--- src/rtl/secim_sirali_denetleyici.sv ---
// Serial majority-vote controller: one shared yol_secimi comparator evaluates
// OY_SAYISI votes in turn, tallies the "1" choices and holds the decision until acknowledged.

module yol_secimi (
  input  logic       tasli_yol_uzunlugu,
  input  logic [2:0] asfalt_yol_uzunlugu,
  output logic       secim
);

  // Gravel is four times slower, so one gravel unit weighs as much as four
  // asphalt units; secim = 1 picks asphalt when it is strictly cheaper.
  assign secim = (asfalt_yol_uzunlugu < {tasli_yol_uzunlugu, 2'b00});

endmodule

module secim_sirali_denetleyici #(
  parameter int OY_SAYISI   = 3,
  parameter int ZAMAN_ASIMI = 100
) (
  input  logic       clk,
  input  logic       rst,
  input  logic       oy_gecerli,
  output logic       oy_hazir,
  input  logic       tasli_yol_uzunlugu,
  input  logic [2:0] asfalt_yol_uzunlugu,
  input  logic       iptal,
  input  logic       sonuc_al,
  output logic       sonuc_gecerli,
  output logic       tercih_cogunlugu,
  output logic [2:0] evet_sayisi,
  output logic [2:0] alinan_oy,
  output logic       zaman_asimi
);

  typedef enum logic [1:0] {
    BOS   = 2'd0,
    TOPLA = 2'd1,
    SONUC = 2'd2
  } durum_t;

  localparam logic [2:0]  OY_SON = 3'(OY_SAYISI);
  localparam logic [2:0]  ESIK   = 3'(OY_SAYISI / 2);
  localparam int          ZA_SON_I = (ZAMAN_ASIMI == 0) ? 0 : ZAMAN_ASIMI - 1;
  localparam logic [15:0] ZA_SON = 16'(ZA_SON_I);

  durum_t      durum;
  logic [15:0] bos_sayac;
  logic        secim;
  logic        kabul;
  logic        zaman_doldu;
  logic [2:0]  yeni_alinan;
  logic [2:0]  yeni_evet;

  function automatic logic cogunluk_f(input logic [2:0] evet);
    return (evet > ESIK);
  endfunction

  // Idle counter saturates so a disabled timeout can never wrap it.
  function automatic logic [15:0] sayac_doyur(input logic [15:0] sayac);
    return (sayac == 16'hFFFF) ? sayac : sayac + 16'd1;
  endfunction

  yol_secimi u_yol_secimi (
    .tasli_yol_uzunlugu  (tasli_yol_uzunlugu),
    .asfalt_yol_uzunlugu (asfalt_yol_uzunlugu),
    .secim               (secim)
  );

  assign oy_hazir = (durum != SONUC);

  always_comb begin
    kabul       = oy_gecerli & oy_hazir & ~iptal;
    yeni_alinan = alinan_oy + 3'd1;
    yeni_evet   = evet_sayisi + {2'b00, secim};
    zaman_doldu = (ZAMAN_ASIMI != 0) && (bos_sayac == ZA_SON);
  end

  always_ff @(posedge clk or posedge rst) begin
    if (rst) begin
      durum            <= BOS;
      sonuc_gecerli    <= 1'b0;
      tercih_cogunlugu <= 1'b0;
      evet_sayisi      <= 3'd0;
      alinan_oy        <= 3'd0;
      zaman_asimi      <= 1'b0;
      bos_sayac        <= 16'd0;
    end else begin
      zaman_asimi <= 1'b0;
      case (durum)
        BOS, TOPLA: begin
          if (iptal) begin
            // Abort wins over a simultaneous vote and a simultaneous timeout.
            durum       <= BOS;
            alinan_oy   <= 3'd0;
            evet_sayisi <= 3'd0;
            bos_sayac   <= 16'd0;
          end else if (kabul) begin
            alinan_oy   <= yeni_alinan;
            evet_sayisi <= yeni_evet;
            bos_sayac   <= 16'd0;
            if (yeni_alinan == OY_SON) begin
              durum            <= SONUC;
              sonuc_gecerli    <= 1'b1;
              tercih_cogunlugu <= cogunluk_f(yeni_evet);
            end else begin
              durum <= TOPLA;
            end
          end else if (durum == TOPLA) begin
            if (zaman_doldu) begin
              durum       <= BOS;
              alinan_oy   <= 3'd0;
              evet_sayisi <= 3'd0;
              bos_sayac   <= 16'd0;
              zaman_asimi <= 1'b1;
            end else begin
              bos_sayac <= sayac_doyur(bos_sayac);
            end
          end
        end
        SONUC: begin
          if (sonuc_al) begin
            durum         <= BOS;
            sonuc_gecerli <= 1'b0;
            alinan_oy     <= 3'd0;
            evet_sayisi   <= 3'd0;
            bos_sayac     <= 16'd0;
          end
        end
        default: begin
          durum <= BOS;
        end
      endcase
    end
  end

endmodule

--- config.mk ---
export PLATFORM = ihp-sg13g2
export DESIGN_NAME = secim_sirali_denetleyici
export DESIGN_NICKNAME = d
export VERILOG_FILES = /design/src/rtl/secim_sirali_denetleyici.sv
export SDC_FILE = /design/constraint.sdc
export NUM_CORES = 1
export LEC_CHECK = 0
export BUFFER_PORTS_ARGS = -buffer_cell sg13g2_buf_2
export CAP_MARGIN = 40
export CORE_MARGIN = 25
export CORE_UTILIZATION = 58
export CTS_BUF_LIST = sg13g2_buf_16
export DETAILED_ROUTE_END_ITERATION = 8
export PLACE_DENSITY_LB_ADDON = 0.1
export SETUP_SLACK_MARGIN = 0.02
export SYNTH_ARGS = -nofsm -noshare
export SYNTH_HDL_FRONTEND = slang
export SYNTH_SLANG_ARGS = --single-unit
--- constraint.sdc ---
create_clock -name clk -period 1.7 [get_ports clk]
set_input_delay 0.255 -clock clk [delete_from_list [all_inputs] [get_ports clk]]
set_output_delay 0.255 -clock clk [all_outputs]
set_load 0.01 [all_outputs]
==> metrics.md, run 1 <==
| Metric | Value |
|---|---|
| Core Rows | `18` |
| Placed Cells | `208` |
| H-tree depth | `2` |
| Remaining DRCs | `0` |
| Pins over their fanout limit | `0` |
| Register area share after synthesis | `47.19%` |
| Setup tns final | `0 ns` |
| RSZ-0062 raised after global routing | `no` |
| Combinational power share | `9.6%` |
| Gpl congestion | `0.4838` |
| Final slew viol count | `0` |
| Max cap viols | `0` |
| Worst Path Arrival | `1.44 ns` |
| Total congestion overflow | `0` |
| Reg clk slew, reported paths | `0.02 ns` |
| Wire length per cell | `23.37 um` |
| Largest net degree at the start of global routing | `9` |
| Setup-failing EPs final | `0` |
| Die Area | `0.01429 mm2` |
| Final period utilization | `84.06%` |
| Fillers | `232` |
| R2R Setup Slk | `0.27 ns` |
| Die Span Y | `119.5 um` |
| First-pass GRT wire length | `8316 um` |
| Reg power frac | `55.4%` |
| GRT Total Usage | `5.154%` |
| Worst IR Drop VDD | `3.125 mV` |
| Io pins | `19` |
| Internal | `1.436 mW` |
| Warnings from Yosys | `1` |
| Vias in the first global route | `1410` |
| Least-Margin Pin Slew | `0.3649 ns` |
| Finished Layout Cells | `214` |
| Switching share of power | `16.77%` |
| Crit. End Element | `flop` |
| Post-Route Utilization | `69.15%` |
| Layout Area Growth over Synthesis | `15.21%` |
| Detailed Route Iter0 Violations | `78` |
| Final HPWL DP | `3910 um` |
| TritonCTS clock tree | `done` |
| Most frequent cells in the layout | `30 x o21ai_1, 27 x dfrbpq_1, 16 x nand2_1, 16 x buf_2, 15 x nor2_1` |
| Normalized max-slew margin | `85.45%` |
| First-pass DRT Iterations | `4` |
| Clock network fraction of total power | `35.0%` |
| N_diodes | `0` |
| Worst skew pair latency | `0.13 ns` |
| Cell area after synthesis | `0.002803 mm2` |
| Worst Setup Path Type | `flop to flop` |
| Commonest non-fill, non-tap cell in the layout | `o21ai_1` |
| Clock skew | `0.001955 ns` |
| Worst EP required | `1.71 ns` |
| Static Leak | `107.8 nW` |
| Fmax | `699.8 MHz` |
| Top_reg_cell synth | `dfrbpq_1` |
| # Taps | `0` |
| Power density over the cells | `534.2 mW/mm2` |
| Port buffer count | `16` |
| Syn Inst Count | `183` |
| TritonCTS Buffers | `5` |
| Clock sinks | `27` |
| Critical path fanouts, max | `8` |
| Post-CTS Setup Inserts | `0` |
| Minimum clock period | `1.429 ns` |
| ANT nets after route | `0` |
| Metal3 wire length | `2232 um` |
| Hold Vio Cnt, Final | `0` |
| Area of the core | `0.004670 mm2` |
| Worst Hold Class | `input port to flop` |
| Post-DR vias/cell | `6.654` |
| Synth cell types | `27` |
| Final WL | `5002 um` |
| Synth Net Count | `192` |
| FF+latch count, synth | `27` |
| Resized cells post-CTS | `0` |
| P_sw | `0.2893 mW` |
| DRT Metal2 WL | `2589 um` |
| Initial antenna violation count | `0` |
| Starting density of the core | `60.02%` |
| Syn Area/Cell | `15.32 um2` |
| Die width | `119.5 um` |
| Nets@finish | `224` |
| Status | `finished clean` |
| Hold_buf cts | `0` |
| Clock tree root buffer cell | `buf_16` |
| Clk buf depth | `2` |
| Metal4 WL | `181 um` |
| Total number of vias | `1424` |
| Fraction of layout cells with a size suffix above 1 | `11.68%` |
| Startpoint types | `flop` |
| PnR Total Power | `1.725 mW` |
[cell usage after synthesis, types with 6 or more instances]
library cell / count / area [um2]
nand3_1: 6 / 54.43
a21o_1: 8 / 101.6
inv_1: 9 / 48.99
a22oi_1: 6 / 65.09
nand2_1: 16 / 116.1
nand2b_1: 7 / 63.50
a21oi_1: 12 / 108.9
nor2_1: 15 / 108.9
o21ai_1: 30 / 272.2
nor4_1: 9 / 97.98
and2_1: 11 / 99.79
dfrbpq_1: 27 / 1323
[layer usage]
layer / share of wire (%) / global-route usage [%]
Metal5: 0 / 0
Metal4: 3.6 / 0
Metal3: 45 / 7.953
Metal2: 52 / 13.30
[power by group through the flow]
stage	Clock (mW)	Sequential [mW]	Combinational [mW]
4_1_cts	0.609	0.957	0.170
3_5_place_dp	0	0.964	0.167
6_report	0.603	0.957	0.166
2_1_floorplan	0	0.970	0.0893
3_3_place_gp	0	0.960	0.161
5_1_grt	0.630	0.963	0.186
[registers in the layout (all words and copies together) (netlist names)]
name              count
alinan_oy             3
zaman_asimi           1
durum                 2
evet_sayisi           3
tercih_cogunlugu      1
bos_sayac            16
sonuc_gecerli         1
[stage by stage]
| stage | setup slack [ns] | cell area (um2) | hold slack, ns |
|---|---|---|---|
| 5_1_grt | 0.1335 | 3230 | 0.2802 |
| 2_1_floorplan | 0.4420 | 2803 | 0.2954 |
| 4_1_cts | 0.2793 | 3230 | 0.2768 |
| 3_5_place_dp | 0.2962 | 2997 | 0.3161 |
| 3_3_place_gp | 0.3463 | 2997 | 0.2984 |
| 6_report | 0.2709 | 3230 | 0.2867 |
[final timing paths]
kind                                    end  cells after the start             start
setup reg to reg              bos_sayac[13]                      5      bos_sayac[0]
min in group asynchronous      alinan_oy[1]                      2               rst
setup / recovery              bos_sayac[13]                      5      bos_sayac[0]
hold / removal                     durum[1]                      2          sonuc_al
hold reg to reg            tercih_cogunlugu                      1  tercih_cogunlugu
max in group asynchronous     bos_sayac[13]                      4               rst
[worst max-delay path, stage by stage (launching register included)]
cell,delay (ns)
dfrbpq_1,0.25
nand4_1,0.29
nor4_1,0.39
and3_1,0.22
nand4_1,0.11
nand2_1,0.05
[final cells by class]
class	instances	area, um2	share of cell area, %
repair buffers	27	225.0	6.966
clock inverters	1	5.443	0.1685
clock buffers	5	226.8	7.022
multi-input cells	145	1401	43.37
flip-flops and latches	27	1323	40.96
inverters	9	48.99	1.517
[logic make-up after synthesis]
logic type | after synthesis | share of synthesized area [%]
muxes | 4 | 2.654
and+or+nand+nor | 83 | 26.73
DFF | 27 | 47.19
AOI/OAI and AO/OA | 58 | 20.58
buffers and inverters | 11 | 2.848
Note: power is estimated with default switching activity, not from simulation.
==> run 2: changes to the inputs <==
ABC_AREA = 1   (was unset)
CORE_UTILIZATION = 52   (was 58)
clock period = 1.3 ns   (was 1.7 ns; I/O delays follow)
==> run 2 against run 1 <==
The run now ends with negative setup slack unresolved. Register-to-register slack got worse by 0.41 ns. Flip-flop and latch count unchanged. Synthesized cell count increased by 16%. Die area increased by 8.2%. Clock power increased by 35%. Global-route usage increased by 0.076 points. Sequential share of layout area decreased by 5.5 points. Via count increased by 13%. Sequential power increased by 34%. Largest power group unchanged. Highest routed layer unchanged.
==> metrics.md, run 2 <==
| Metric | Value |
|---|---|
| Status | `complete, but fails checks` |
| Failing checks | `negative setup slack` |
| Clock tree root buffer cell | `buf_16` |
| Clk buf depth | `2 (unchanged)` |
| Die Area | `0.01546 mm2 (+8.2%)` |
| Warnings from Yosys | `1 (unchanged)` |
| RSZ-0062 raised after global routing | `yes` |
| R2R Setup Slk | `-0.14 ns (-0.41 ns)` |
| Synth Net Count | `222 (+16%)` |
| First-pass DRT Iterations | `4 (unchanged)` |
| Starting density of the core | `54.45% (-5.6 points)` |
| Final period utilization | `110.9% (+27 points)` |
| Post-synth top area share | `46.05% (-1.1 points)` |
| Worst IR Drop VDD | `16.34 mV (+420%)` |
| Worst Path Arrival | `1.45 ns (about the same)` |
| Normalized max-slew margin | `90.77% (+5.3 points)` |
| TritonCTS Buffers | `5 (unchanged)` |
| Reg clk slew, reported paths | `0.02 ns (about the same)` |
| Worst skew pair latency | `0.14 ns (about the same)` |
| Gpl congestion | `0.4691 (-3.0%)` |
| GRT Total Usage | `5.230% (+0.076 points)` |
| Pins over their fanout limit | `0 (unchanged)` |
| Post-DR vias/cell | `5.562 (-16%)` |
| Wire length per cell | `19.75 um (-16%)` |
| Hold_buf cts | `0 (unchanged)` |
| Fillers | `270 (+16%)` |
| Max cap viols | `0 (unchanged)` |
| TritonCTS clock tree | `done` |
| Synth cell types | `21 (-22%)` |
| Most frequent cells in the layout | `47 x buf_1, 33 x inv_1, 33 x nand2_1, 26 x nor2_1, 24 x dfrbpq_1` |
| Critical path fanouts, max | `5 (-3)` |
| Crit Reg-Reg Endpoint | `bos_sayac[2]` |
| Slowest stage cell, crit path | `dfrbpq_2` |
| Post-Route Utilization | `70.93% (+1.8 points)` |
| Vias in the first global route | `1647 (+17%)` |
| FF+latch count, synth | `27 (unchanged)` |
| Post-route worst setup slack | `-0.1414 ns (-0.4124 ns)` |
| Clock sinks | `27 (unchanged)` |
| Largest net degree at the start of global routing | `9 (unchanged)` |
| Final slew viol count | `0 (unchanged)` |
| Register area share after synthesis | `46.05% (-1.1 points)` |
| Initial antenna violation count | `0 (unchanged)` |
| Least-Margin Pin Slew | `0.2314 ns (-0.1335 ns)` |
| Crit-path max cell delay | `0.18 ns (-0.21 ns)` |
| Worst r2r src | `bos_sayac[0]` |
| Top reg by flops | `bos_sayac` |
| Clock skew | `0.003512 ns (+0.001557 ns)` |
| Hold Path Cell Cnt | `2 (unchanged)` |
| Syn Inst Count | `213 (+16%)` |
| Top post-synthesis cells by count | `36 x nand2_1, 34 x inv_1, 27 x dfrbpq_1, 27 x nor2_1` |
| Total number of vias | `1613 (+13%)` |
| Startpoint types | `flop` |
| Worst hold start | `sonuc_al` |
| Die width | `124.3 um (+4.0%)` |
| Commonest non-fill, non-tap cell in the layout | `buf_1` |
| Fmax | `693.8 MHz (-0.86%)` |
| Area of the core | `0.005274 mm2 (+13%)` |
| Worst Hold Class | `input port to flop` |
| Power density over the cells | `647.3 mW/mm2 (+21%)` |
| Core Rows | `19 (+1)` |
| Die Span Y | `124.3 um (+4.0%)` |
| Worst Setup Path Type | `flop to flop` |
| Final hold slack | `0.2205 ns (-0.06617 ns)` |
| Static Leak | `115.3 nW (+6.9%)` |
| Fraction of layout cells with a size suffix above 1 | `21.72% (+10 points)` |
| Top cells by area, synth | `dfrbpq_1 46%, nand2_1 9.1%, nor2_1 6.8%, nand3_1 6.6%, nor3_1 6.6%` |
| ANT nets after route | `0 (unchanged)` |
| Detailed Route Iter0 Violations | `136 (+74%)` |
| Syn Area/Cell | `13.48 um2 (-12%)` |
| H-tree depth | `2 (unchanged)` |
| Final WL | `5727 um (+14%)` |
| Worst-path cell chain | `nand2_2, nor3_2, nand4_1, nor3_2, nand3_1, nor3_2, nand3_1, buf_2, buf_4, nand3_1, nand2_1` |
| Top flop regs | `bos_sayac x16, alinan_oy x3, evet_sayisi x3` |
| Minimum clock period | `1.441 ns (+0.01235 ns)` |
| Most common cell in the synthesized netlist | `nand2_1` |
| Top_reg_cell synth | `dfrbpq_1` |
| Final HPWL DP | `4340 um (+11%)` |
| Hold Vio Cnt, Final | `0 (unchanged)` |
| N_diodes | `0 (unchanged)` |
| Port buffer count | `16 (unchanged)` |
| Yosys top cell by area | `dfrbpq_1` |
| # Taps | `0 (unchanged)` |
| Total congestion overflow | `0 (unchanged)` |
| Worst EP required | `1.31 ns (-0.40 ns)` |
| First-pass GRT wire length | `9417 um (+13%)` |
| Cell area after synthesis | `0.002872 mm2 (+2.5%)` |
| Worst Setup SP | `bos_sayac[0]` |
| Nets@finish | `298 (+33%)` |
| Crit. End Element | `flop` |
| Io pins | `19 (unchanged)` |
| Hold path endpoint | `durum[1]` |
| Remaining DRCs | `0 (unchanged)` |
| Layout Area Growth over Synthesis | `30.26%` |
| Setup tns final | `-1.977 ns (-1.977 ns)` |
| Setup-failing EPs final | `16 (+16)` |
| Max FFs per register | `16 (unchanged)` |
| R2R depth | `11 (+6)` |
[run 2: worst max path at each step]
stage,to,depth (start not counted)
floorplan,bos_sayac[7],12
global placement,bos_sayac[0],11
detailed placement,bos_sayac[11],10
CTS,bos_sayac[2],11
global route,bos_sayac[1],11
finish,bos_sayac[2],11
[run 2: logic make-up after synthesis]
| logic type | count (synthesis) | synth area share, % |
|---|---|---|
| XOR/XNOR | 3 | 1.516 |
| flip-flops | 27 | 46.05 |
| AO/OA/AOI/OAI | 13 | 4.358 |
| AND/OR/NAND/NOR | 131 | 39.48 |
| buffers and inverters | 39 | 8.591 |
[run 2: stage by stage]
stage	cell area (um2)	setup slack (ns)	std cells	power (mW)
2_1_floorplan	2874	-0.1013	213	1.458
3_3_place_gp	3340	-0.08554	271	1.582
3_5_place_dp	3340	-0.1246	271	1.588
4_1_cts	3710	-0.1185	288	2.428
5_1_grt	3741	-0.2965	290	2.512
6_report	3741	-0.1414	290	2.422
[run 2: repair_timing]
action,4_1_cts,5_1_grt
gates cloned,0,0
resized for setup,11,7
setup endpoints to repair,19,23
hold endpoints to repair,0,0
pin swaps,7,5
setup buffers,9,5
[run 2: worst max-delay path: cells and delay by family, from the launching register on]
kind / cells / cell delay [ns]
simple gates: 9 / 0.92
buf+inv: 2 / 0.21
flops: 1 / 0.18
[run 2: area by class of cell]
class | count | area, um2 | share of cell area, %
clock buffer | 5 | 226.8 | 6.062
clock inverter | 3 | 16.33 | 0.4365
inverter | 34 | 192.3 | 5.141
multi-input combinational | 147 | 1350 | 36.08
sequential | 27 | 1328 | 35.50
timing repair buffer | 74 | 627.8 | 16.78
[run 2: power by group]
part	switching, mW	internal, mW
clock	0.245	0.567
sequential	0.0374	1.24
combinational	0.191	0.140
[run 2: layer usage]
metal	track usage, %	up-vias	wire length (um)
Metal4	0.02980	0	228
Metal1	-	861	-
Metal5	0	-	0
Metal2	14.42	700	3294
Metal3	7.319	52	2204
==> run 3: changes to the inputs <==
CELL_PAD_IN_SITES_DETAIL_PLACEMENT = 2   (was unset)
CELL_PAD_IN_SITES_GLOBAL_PLACEMENT = 2   (was unset)
CORE_UTILIZATION = 33   (was 52)
==> run 3 against run 2 <==
The flow still finishes with violations (negative setup slack). Final area grew 4.4%. Via count grew 3.5%. Worst hold slack gained 0.0051 ns. Clock power grew 2%. Clock skew shrank 0.0011 ns. Total power grew 2.1%. Critical path depth is the same. Register-to-register slack lost 0.04 ns. Utilization shrank 24 points. First-iteration DRC count shrank 25%. Non-clock buffer count grew 7.
==> metrics.md, run 3 (synthesis results as in run 2) <==
| Metric | Value |
|---|---|
| Status | `complete, but fails checks` |
| Failing checks | `negative setup slack` |
| Static Leak | `293.4 nW (+150%)` |
| TritonCTS clock tree | `done` |
| Max cap viols | `0 (unchanged)` |
| Startpoint types | `flop` |
| Setup-failing EPs final | `16 (unchanged)` |
| Starting density of the core | `34.18% (-20 points)` |
| Post-DR vias/cell | `5.620 (+1.0%)` |
| Layout Area Growth over Synthesis | `36.01%` |
| Clock skew | `0.002400 ns (-0.001113 ns)` |
| Gpl congestion | `0.4586 (-2.2%)` |
| Port buffer count | `16 (unchanged)` |
| Hold Vio Cnt, Final | `0 (unchanged)` |
| Placed Cells | `273 (+0.74%)` |
| PnR Total Power | `2.473 mW (+2.1%)` |
| Top flop regs | `bos_sayac x16, alinan_oy x3, evet_sayisi x3` |
| Multi-input logic area | `0.001441 mm2 (+6.7%)` |
| Final WL | `7245 um (+27%)` |
| Worst IR Drop VDD | `4.989 mV (-69%)` |
| RSZ-0062 raised after global routing | `yes` |
| DRT Metal2 WL | `4306 um (+31%)` |
| Finished Layout Cells | `297 (+2.4%)` |
| Minimum clock period | `1.484 ns (+0.04212 ns)` |
| Worst skew pair latency | `0.14 ns (about the same)` |
| Nets@finish | `305 (+2.3%)` |
| Detailed Route Iter0 Violations | `102 (-25%)` |
| Metal3 wire length | `2849 um (+29%)` |
| Max FFs per register | `16 (unchanged)` |
| Largest net degree at the start of global routing | `9 (unchanged)` |
| Normalized max-slew margin | `90.23% (-0.54 points)` |
| First-pass GRT wire length | `11610 um (+23%)` |
| Top reg by flops | `bos_sayac` |
| Worst Path Arrival | `1.50 ns (+0.05 ns)` |
| Least-Margin Pin Slew | `0.2450 ns (+0.01359 ns)` |
| Final hold slack | `0.2256 ns (+0.005091 ns)` |
| DR top layer | `Metal4` |
| Critical path fanouts, max | `7 (+2)` |
| Pins over their fanout limit | `0 (unchanged)` |
| Clock sinks | `27 (unchanged)` |
| Reg clk slew, reported paths | `0.02 ns (about the same)` |
| Io pins | `19 (unchanged)` |
| Final period utilization | `114.1% (+3.2 points)` |
| Core Rows | `24 (+5)` |
| Die Span Y | `143.3 um (+15%)` |
| Total congestion overflow | `0 (unchanged)` |
| Clk buf depth | `2 (unchanged)` |
| GRT Total Usage | `5.118% (-0.11 points)` |
| Crit. End Element | `flop` |
| Worst EP required | `1.32 ns (about the same)` |
| Wire length per cell | `24.39 um (+24%)` |
| Fraction of layout cells with a size suffix above 1 | `27.61% (+5.9 points)` |
| DP Worst Slack | `-0.2071 ns (-0.08250 ns)` |
| Total number of vias | `1669 (+3.5%)` |
| Worst Setup Path Type | `flop to flop` |
| Metal4 WL | `90 um (-61%)` |
| Fillers | `587 (+120%)` |
| Final HPWL DP | `5551 um (+28%)` |
| Most frequent cells in the layout | `55 x buf_1, 33 x inv_1, 32 x nand2_2, 25 x nor2_1, 25 x dfrbpq_1` |
| Final slew viol count | `0 (unchanged)` |
| Post-route worst setup slack | `-0.1836 ns (-0.04212 ns)` |
| Post-Route Utilization | `46.48% (-24 points)` |
| First-pass DRT Iterations | `4 (unchanged)` |
| Commonest non-fill, non-tap cell in the layout | `buf_1` |
| Die Area | `0.02053 mm2 (+33%)` |
| Area of the core | `0.008404 mm2 (+59%)` |
| Initial antenna violation count | `0 (unchanged)` |
| Fmax | `674.1 MHz (-2.8%)` |
| # Taps | `0 (unchanged)` |
| FF+latch area | `0.001326 mm2 (-0.14%)` |
| Remaining DRCs | `0 (unchanged)` |
| Clock tree root buffer cell | `buf_16` |
| ANT nets after route | `0 (unchanged)` |
| Vias in the first global route | `1817 (+10%)` |
| Power density over the cells | `633.1 mW/mm2 (-2.2%)` |
| Worst Hold Class | `input port to flop` |
| N_diodes | `0 (unchanged)` |
| H-tree depth | `2 (unchanged)` |
| TritonCTS Buffers | `5 (unchanged)` |
| Die width | `143.3 um (+15%)` |
-- run 3: cell types whose count changed in the layout (fill, tap and decap cells not counted), sizes merged --
cell / before / now
buf: 79 / 86
-- run 3: routing by layer --
layer / global-route usage (%) / vias up
Metal1: - / 875
Metal2: 14.02 / 782
Metal3: 7.266 / 12
Metal4: 0 / 0
Metal5: 0 / -
-- run 3: metrics by stage --
step | area, um2 | TNS, ns
2_1_floorplan | 2874 | -1.147
3_3_place_gp | 3360 | -2.058
3_5_place_dp | 3360 | -3.170
4_1_cts | 3765 | -2.104
5_1_grt | 3906 | -5.541
6_report | 3906 | -2.714
-- run 3: area by class of cell --
cell class | instances | area share (%)
clock buffers | 5 | 5.806
clock inverters | 3 | 0.4180
inverters | 34 | 4.923
repair buffers | 81 | 18.02
multi-input cells | 147 | 36.88
flip-flops and latches | 27 | 33.95
-- run 3: what timing repair did --
item	in CTS	in global routing
pin swaps	3	7
setup buffers	11	6
setup endpoints to repair	19	21
resized for setup	17	23
hold buffers	0	0
-- run 3: worst max-delay path, cell delays in order (launching register included) --
cell	delay, ns
dfrbpq_2	0.19
nand2_2	0.06
nor3_2	0.09
nand4_1	0.16
nor3_2	0.12
nand3_1	0.14
nor3_2	0.12
nand3_1	0.17
nand2_2	0.12
buf_8	0.12
nand2_2	0.05
nand2_2	0.03
-- run 3: final timing paths --
kind | startpoint | end | slack [ns] | depth (start not counted)
max | bos_sayac[0] | bos_sayac[10] | -0.18 | 11
min | sonuc_al | durum[1] | 0.23 | 2
max reg2reg | bos_sayac[0] | bos_sayac[10] | -0.18 | 11
min reg2reg | sonuc_gecerli | sonuc_gecerli | 0.29 | 2
max in group asynchronous | rst | bos_sayac[11] | 0.54 | 3
min in group asynchronous | rst | bos_sayac[2] | 0.45 | 2
-- run 3: report_power, final --
| group | total, mW | switching (mW) | internal [mW] |
|---|---|---|---|
| sequential | 1.28 | 0.0396 | 1.24 |
| clock | 0.827 | 0.259 | 0.568 |
| combinational | 0.366 | 0.210 | 0.157 |
